## src/rtl/snake_pkg.sv

```systemverilog
// Shared types and default timing for the push-button front end.
// Latency: n/a (declarations only).
// Backpressure: n/a.
package snake_pkg;

    typedef enum logic [1:0] {
        KEY_RELEASED     = 2'd0,
        KEY_PRESS_WAIT   = 2'd1,
        KEY_PRESSED      = 2'd2,
        KEY_RELEASE_WAIT = 2'd3
    } key_state_t;

    // 10 ms debounce and 0.5 s auto-repeat at 25 MHz
    localparam int DEBOUNCE_CYCLES_DEF = 250000;
    localparam int REPEAT_CYCLES_DEF   = 12500000;

    typedef struct packed {
        logic right;
        logic left;
    } key_evt_t;

    function automatic int cnt_width(input int n);
        return (n > 1) ? $clog2(n) : 1;
    endfunction

endpackage

```

## src/rtl/key_debounce.sv

```systemverilog
// One push-button: 2-flop synchronizer, debounce FSM, press-event strobe (KEY_AUTOREPEAT_EN adds repeats).
// Latency: 2 sync cycles + DEBOUNCE_CYCLES stable low cycles to the press event.
// Backpressure: none; press_evt is a single-cycle strobe.
module key_debounce
    import snake_pkg::*;
#(
    parameter int DEBOUNCE_CYCLES = DEBOUNCE_CYCLES_DEF,
    parameter int REPEAT_CYCLES   = REPEAT_CYCLES_DEF
) (
    input  logic clock_25,
    input  logic reset,
    input  logic key_n,
    output logic press_evt
);

    localparam int             CW       = cnt_width(DEBOUNCE_CYCLES);
    localparam logic [CW-1:0]  CNT_ONE  = CW'(1);
    localparam logic [CW-1:0]  CNT_LAST = CW'(DEBOUNCE_CYCLES - 1);

    logic [1:0]    sync_q;
    logic          key_low;
    key_state_t    state;
    logic [CW-1:0] cnt;
    logic          press_done;

    assign key_low = ~sync_q[1];

    // The cycle that enters a WAIT state counts as the first stable cycle,
    // so the counter never has to go past DEBOUNCE_CYCLES-1.
    assign press_done = (state == KEY_PRESS_WAIT) && key_low && (cnt == CNT_LAST);

    always_ff @(posedge clock_25) begin
        if (!reset) begin
            sync_q <= 2'b11;
            state  <= KEY_RELEASED;
            cnt    <= '0;
        end else begin
            sync_q <= {sync_q[0], key_n};
            unique case (state)
                KEY_RELEASED: begin
                    if (key_low) begin
                        state <= KEY_PRESS_WAIT;
                        cnt   <= CNT_ONE;
                    end
                end
                KEY_PRESS_WAIT: begin
                    if (!key_low) begin
                        state <= KEY_RELEASED;
                        cnt   <= '0;
                    end else if (cnt == CNT_LAST) begin
                        state <= KEY_PRESSED;
                        cnt   <= '0;
                    end else begin
                        cnt <= cnt + CNT_ONE;
                    end
                end
                KEY_PRESSED: begin
                    if (!key_low) begin
                        state <= KEY_RELEASE_WAIT;
                        cnt   <= CNT_ONE;
                    end
                end
                KEY_RELEASE_WAIT: begin
                    if (key_low) begin
                        state <= KEY_PRESSED;
                        cnt   <= '0;
                    end else if (cnt == CNT_LAST) begin
                        state <= KEY_RELEASED;
                        cnt   <= '0;
                    end else begin
                        cnt <= cnt + CNT_ONE;
                    end
                end
                default: begin
                    state <= KEY_RELEASED;
                    cnt   <= '0;
                end
            endcase
        end
    end

`ifdef KEY_AUTOREPEAT_EN
    localparam int               REP_W    = cnt_width(REPEAT_CYCLES);
    localparam logic [REP_W-1:0] REP_ONE  = REP_W'(1);
    localparam logic [REP_W-1:0] REP_LAST = REP_W'(REPEAT_CYCLES - 1);

    logic [REP_W-1:0] rep_cnt;
    logic             rep_fire;
    logic             holding;

    assign holding  = (state == KEY_PRESSED) && key_low;
    assign rep_fire = holding && (rep_cnt == REP_LAST);

    always_ff @(posedge clock_25) begin
        if (!reset) begin
            rep_cnt <= '0;
        end else if (holding) begin
            rep_cnt <= rep_fire ? '0 : rep_cnt + REP_ONE;
        end else begin
            rep_cnt <= '0;
        end
    end

    assign press_evt = press_done | rep_fire;
`else
    // Repeat timing is compiled out in this build.
    localparam int unused_repeat_cycles = REPEAT_CYCLES;

    assign press_evt = press_done;
`endif

endmodule

```

## src/rtl/key_input_ctrl.sv

```systemverilog
// Turns two debounced buttons into one pending turn command consumed by game_tik (KEY_AUTOREPEAT_EN: auto-repeat).
// Latency: press event -> pending flag 1 cycle; right_P/left_P combinational with game_tik.
// Backpressure: a command waits in its pending flag until game_tik; a newer press overwrites it.
module key_input_ctrl
    import snake_pkg::*;
#(
    parameter int DEBOUNCE_CYCLES = DEBOUNCE_CYCLES_DEF,
    parameter int REPEAT_CYCLES   = REPEAT_CYCLES_DEF
) (
    input  logic clock_25,
    input  logic reset,
    input  logic key_right_n,
    input  logic key_left_n,
    input  logic game_tik,
    output logic right_P,
    output logic left_P,
    output logic cmd_pending
);

    logic     right_evt;
    logic     left_evt;
    key_evt_t pend;

    key_debounce #(
        .DEBOUNCE_CYCLES (DEBOUNCE_CYCLES),
        .REPEAT_CYCLES   (REPEAT_CYCLES)
    ) u_key_right (
        .clock_25  (clock_25),
        .reset     (reset),
        .key_n     (key_right_n),
        .press_evt (right_evt)
    );

    key_debounce #(
        .DEBOUNCE_CYCLES (DEBOUNCE_CYCLES),
        .REPEAT_CYCLES   (REPEAT_CYCLES)
    ) u_key_left (
        .clock_25  (clock_25),
        .reset     (reset),
        .key_n     (key_left_n),
        .press_evt (left_evt)
    );

    // Newest press wins; simultaneous presses are ambiguous and drop both.
    // A press arriving with game_tik is kept for the following tik.
    always_ff @(posedge clock_25) begin
        if (!reset) begin
            pend <= '0;
        end else if (right_evt && left_evt) begin
            pend <= '0;
        end else if (right_evt) begin
            pend.right <= 1'b1;
            pend.left  <= 1'b0;
        end else if (left_evt) begin
            pend.right <= 1'b0;
            pend.left  <= 1'b1;
        end else if (game_tik) begin
            pend <= '0;
        end
    end

    // The flags are mutually exclusive, so the two commands never coincide.
    assign right_P     = pend.right & game_tik;
    assign left_P      = pend.left  & game_tik;
    assign cmd_pending = pend.right | pend.left;

endmodule

```

## config.mk

```make
export PLATFORM = ihp-sg13g2
export DESIGN_NAME = key_input_ctrl
export DESIGN_NICKNAME = d
export VERILOG_FILES = /design/src/rtl/snake_pkg.sv /design/src/rtl/key_debounce.sv /design/src/rtl/key_input_ctrl.sv
export SDC_FILE = /design/constraint.sdc
export NUM_CORES = 1
export LEC_CHECK = 0
export BUFFER_PORTS_ARGS = -buffer_cell sg13g2_buf_2
export CORE_MARGIN = 30
export CORE_UTILIZATION = 30
export DETAILED_ROUTE_END_ITERATION = 6
export HOLD_SLACK_MARGIN = 0.03
export PLACE_DENSITY_LB_ADDON = 0.3
export SYNTH_ARGS = -nofsm -noshare
export SYNTH_HDL_FRONTEND = slang
export SYNTH_HIERARCHICAL = 1
export SYNTH_SLANG_ARGS = --single-unit
```

## constraint.sdc

```tcl
create_clock -name clock_25 -period 2.62 [get_ports clock_25]
set_input_delay 0 -clock clock_25 [delete_from_list [all_inputs] [get_ports clock_25]]
set_output_delay 0 -clock clock_25 [all_outputs]
set_load 0.01 [all_outputs]
```

==> results.toml, run 1 <==
[outcome]
outcome = "complete, no violations"

[yosys]
ys.flop_type = "dfrbpq_1"
seq_area_frac_synth = 0.462
synthesis.area_um2 = 4880
yosysUniqueCellTypes = 34
ys_warn_count = 5
syn_avg_cell_area_um2 = 15.8
postSynthCellCount = 310
synth_seq_cells = 46

[global_routing]
grt_pass1_wl_um = 13800
use_metal4 = 0
grtUsagemetal3 = 0.0550
grtUsageTotal = 0.0327
grt-ovfl-total = 0
antenna_found_initial = 0
gr-max-usage-layer = "Metal2"
grt_start_max_net_pins = 9
gr-usage-metal2 = 0.0784
grt_pass1_vias = 2348

[timing]
setup_violations = 0
tightest_slew_ps = 405
hold_viol = 0
slew_headroom = 0.838
rsz0062_at_grt = "false"
drv_fanout = 0
finalSetupTns_ps = 0
clock_skew_ps = 4.65
final_max_slew_viol_count = 0
fin_crit_ps = 1430
fmax_ghz = 0.701
hold_slack_ps = 56.5
min_period_over_period = 0.544

[clock_tree]
cts_root_buf = "buf_4"
clockBufferDepth = 2
worstSkewPairLatency_ps = 230
clk_pin_slew_ps = 50
cts-buffers-inserted = 9
htreeDepth = 3
cts_tree = "done"
cts_resized = 0
post-cts-setup-buffer-count = 0
cts_sinks = 46

[route]
dr.pass1.iters = 4
post_drt_via_cell_ratio = 6.02
post_drt_wl_per_cell_um = 21.5
drc_errors = 0
first_iter_violations = 91
num_vias = 2270
routed_wirelength_um = 8120
ant_nets = 0

[pwr]
p_total_mw = 1.27
max-vdd-ir-drop_mv = 2.68
power_density_nw_per_um2 = 233
leakagePower_nw = 659

[cells_and_area]
n_fill_cell = 1068
syn_to_final_growth_pct = 11.8
regArea_um2 = 2250
nets = 382
antennaDiodeCount = 0
multi_input_area_um2 = 2440
final_cell_mix = "dfrbpq_1 (46), tiehi (46), nor2_1 (28), nand3_1 (20), o21ai_1 (19)"
final_cell_area_um2 = 5460
drive_above_1_share = 0.0637

[worst_setup_path]
setup.worst_path.class = "register to register"
timing.rr.end = "u_key_left/cnt[17]"
worstPathRequired_ps = 2710
cp_max_fo = 8
rr_worst_depth = 4
rrSetupSlack_ps = 1190
r2r-start = "u_key_left/cnt[0]"
crit_path_start_kind = "register"
endpoint_kind = "register"
cp.arrival_ps = 1520

[min_path]
worstHoldStart = "reset"
hp-class = "primary input to register"
holdPathStages = 3
holdPathEnd = "u_key_left/cnt[11]"

[floorplanning]
die_y_um = 188
well_tap_count = 0
start_util = 0.308
ioPinCount = 8
dieArea_um2 = 35200
core-area_um2 = 15900
dieWidth_um = 188
fp-row-count = 33

[place]
dp_hpwl_um = 6060
portBuffers = 7
dpl-instance-area_um2 = 5270
place.gp.congestion = 0.470

[flow_run]
maxCapViolations = 0
[where the power goes]
part           total [mW]  switching, mW  internal, mW
logic              0.0410         0.0285        0.0125
clock network       0.283          0.153         0.129
registers           0.950        0.00299         0.947
[per-layer routing]
metal	routed length [µm]	part of all wire
Metal5	1	0.00012
Metal3	3800	0.47
Metal4	57	0.0070
Metal2	4260	0.52
[cell usage after synthesis, types with 7 or more instances]
library cell,n,area share
inv_1,14,0.016
nand3_1,20,0.037
nand2_1,13,0.019
nor2b_1,9,0.017
xor2_1,13,0.039
nand4_1,11,0.025
nor2_1,28,0.042
nor3_1,11,0.020
a22oi_1,17,0.038
a21oi_1,13,0.024
o21ai_1,19,0.035
and2_1,9,0.017
buf_1,7,0.010
dfrbpq_1,46,0.46
xnor2_1,8,0.024
or4_1,8,0.024
nand2b_1,14,0.026
nor4_1,11,0.025
[cells by family (layout without fill, tap and decap cells)]
family | Yosys count | count (layout) | synth area share
multiplexers | 3 | 3 | 0.0111
other | 3 | 46 | 0.00446
AND/OR/NAND/NOR | 159 | 159 | 0.317
buffers and inverters | 25 | 49 | 0.0346
XOR/XNOR | 21 | 21 | 0.0624
flip-flops | 46 | 46 | 0.462
AO/OA/AOI/OAI | 53 | 53 | 0.108
[sequential cells by signal (all words and copies together) (netlist names)]
register and cells:
u_key_left/cnt 18, u_key_right/state 2, u_key_right/cnt 18, pend 2
u_key_right/sync_q 2, u_key_left/state 2, u_key_left/sync_q 2
[worst max-delay path, stage by stage (launching register included)]
cell      delay (ps)
dfrbpq_1         250
nand4_1          370
or4_1            380
or4_1            220
a22oi_1           70
[worst max path at each step]
stage          slack (ps)                 end               start  cells past startpoint
2_1_floorplan        1500             pend[0]  u_key_right/cnt[1]                      6
3_3_place_gp         1240             pend[0]  u_key_right/cnt[3]                      6
3_5_place_dp         1230  u_key_left/cnt[15]   u_key_left/cnt[0]                      4
4_1_cts              1210  u_key_left/cnt[16]   u_key_left/cnt[0]                      4
5_1_grt              1050             pend[0]  u_key_right/cnt[1]                      6
6_report             1190  u_key_left/cnt[17]   u_key_left/cnt[0]                      4
[layout make-up]
class	instances	area share
multi-input combinational	236	0.447
timing repair buffer	24	0.0392
clock buffer	9	0.0239
sequential	46	0.413
clock inverter	2	0.00199
inverter	14	0.0140
tie	46	0.0612
[metrics by stage]
step | worst slack, ps | instances | utilization
after global placement | 1240 | 363 | 0.332
final | 1190 | 377 | 0.344
after CTS | 1210 | 377 | 0.344
after floorplan | 1500 | 353 | -
after global routing | 1050 | 377 | 0.344
after detailed placement | 1230 | 363 | 0.332
[repair_timing]
| action | 4_1_cts | 5_1_grt |
|---|---|---|
| hold buffers | 3 | 0 |
| setup endpoints to repair | 0 | 0 |
| endpoints found under the hold margin | 4 | 0 |
No activity file was read; power rests on OpenSTA's default activity.
==> inputs of run 2 (changes only) <==
==> constraint.sdc (replaced) <==
create_clock -name clock_25 -period 1.29 [get_ports clock_25]
set_input_delay 0 -clock clock_25 [delete_from_list [all_inputs] [get_ports clock_25]]
set_output_delay 0 -clock clock_25 [all_outputs]
set_load 0.01 [all_outputs]
==> results.toml, run 2 (synthesized netlist as in run 1, its figures left out) <==
[global_routing]
grt-ovfl-total = 0
grtUsageTotal = 0.0336
grt_pass1_vias = 2423
antenna_found_initial = 0
grt_start_max_net_pins = 9
grt_pass1_wl_um = 14100

[min_path]
hp-class = "register to register"

[floorplanning]
well_tap_count = 0
dieWidth_um = 188
core-area_um2 = 15900
ioPinCount = 8
start_util = 0.308
die_y_um = 188
dieArea_um2 = 35200
fp-row-count = 33

[pwr]
max-vdd-ir-drop_mv = 3.84
power_density_nw_per_um2 = 457
p_total_mw = 2.60
leakagePower_nw = 646

[timing]
tightest_slew_ps = 274
fmax_ghz = 0.809
clock_skew_ps = 13.3
drv_fanout = 0
slew_headroom = 0.891
min_period_over_period = 0.958
setup_violations = 0
hold_viol = 0
rsz0062_at_grt = "true"
final_max_slew_viol_count = 0
fin_crit_ps = 1240

[route]
num_vias = 2353
post_drt_wl_per_cell_um = 21.1
wl_metal2_um = 4610
dr.pass1.iters = 4
routed_wirelength_um = 8500
wl_metal4_um = 193
wl_metal3_um = 3700
ant_nets = 0
post_drt_via_cell_ratio = 5.85
first_iter_violations = 61
drc_errors = 0

[cells_and_area]
final_cell_mix = "dfrbpq_1 (46), tiehi (46), buf_1 (37), nor2_1 (28), nand3_1 (20)"
antennaDiodeCount = 0
syn_to_final_growth_pct = 16.7
drive_above_1_share = 0.0721
reg_top3 = "u_key_left/cnt: 18 flops, u_key_right/cnt: 18 flops"
final_cell_area_um2 = 5700
n_fill_cell = 1051
nets = 407

[place]
place.gp.congestion = 0.474
portBuffers = 7
dp_hpwl_um = 6440
dpl-instance-area_um2 = 5410

[worst_setup_path]
setup.worst_path.class = "register to register"
cp_top_family = "simple AND/OR/NAND/NOR gates"
cp_common_cell = "or4_1"
crit_path_start_kind = "register"
cp_max_fo = 8
worstPathCellList = "nand3_1 -> or4_1 -> or4_1 -> a22oi_1"
critPathBufInv = 0
worstPathRequired_ps = 1390
endpoint_kind = "register"
cp.arrival_ps = 1340
slowest_delay_ps = 340
slowest_stage = "or4_1"

[clock_tree]
cts_tree = "done"
worstSkewPairLatency_ps = 240
cts_root_buf = "buf_4"
clk_pin_slew_ps = 60
cts_sinks = 46
clockBufferDepth = 2
cts-buffers-inserted = 9
htreeDepth = 3

[outcome]
outcome = "complete, no violations"

[flow_run]
maxCapViolations = 0
[run 2: through the flow]
| step | cells | setup TNS, ps | hold slack [ps] | util | setup slack, ps |
|---|---|---|---|---|---|
| after floorplan | 353 | 0 | 73.3 | - | 173 |
| after global placement | 383 | 0 | 164 | 0.341 | 88.7 |
| after detailed placement | 383 | 0 | 165 | 0.341 | 43.9 |
| after CTS | 398 | 0 | 270 | 0.354 | 26.5 |
| after global routing | 402 | -25.3 | 274 | 0.359 | -15.7 |
| final | 402 | 0 | 267 | 0.359 | 54.3 |
[run 2: final timing paths]
kind                               from                    end  slack (ps)  cells after the start
setup / recovery     u_key_left/cnt[10]     u_key_left/cnt[17]          50                      4
hold / removal    u_key_right/sync_q[0]  u_key_right/sync_q[1]         270                      1
setup reg to reg     u_key_left/cnt[10]     u_key_left/cnt[17]          50                      4
hold reg to reg   u_key_right/sync_q[0]  u_key_right/sync_q[1]         270                      1
[run 2: what timing repair did]
action | CTS | global route
hold buffers | 4 | 0
gates resized for setup | 0 | 4
setup endpoints to repair | 0 | 15
setup buffers | 0 | 4
endpoints found under the hold margin | 8 | 0
[run 2: cell type report]
class / instances / area (µm²) / area share
multi-input combinational: 236 / 2480 / 0.436
sequential: 46 / 2250 / 0.395
timing repair buffer: 49 / 412 / 0.0723
tie: 46 / 334 / 0.0586
clock buffer: 9 / 131 / 0.0229
inverter: 14 / 76.2 / 0.0134
clock inverter: 2 / 10.9 / 0.00191
[run 2: power by group]
part | internal [mW] | total (mW) | switching, mW
combinational | 0.0298 | 0.0897 | 0.0598
sequential | 1.92 | 1.93 | 0.00525
clock | 0.261 | 0.586 | 0.324
[run 2: routing by layer]
metal	part of all wire	GRT usage	vias to the layer above
Metal5	0	0	-
Metal4	0.023	0	0
Metal2	0.54	0.0843	1038
Metal3	0.44	0.0536	33
Metal1	-	-	1282
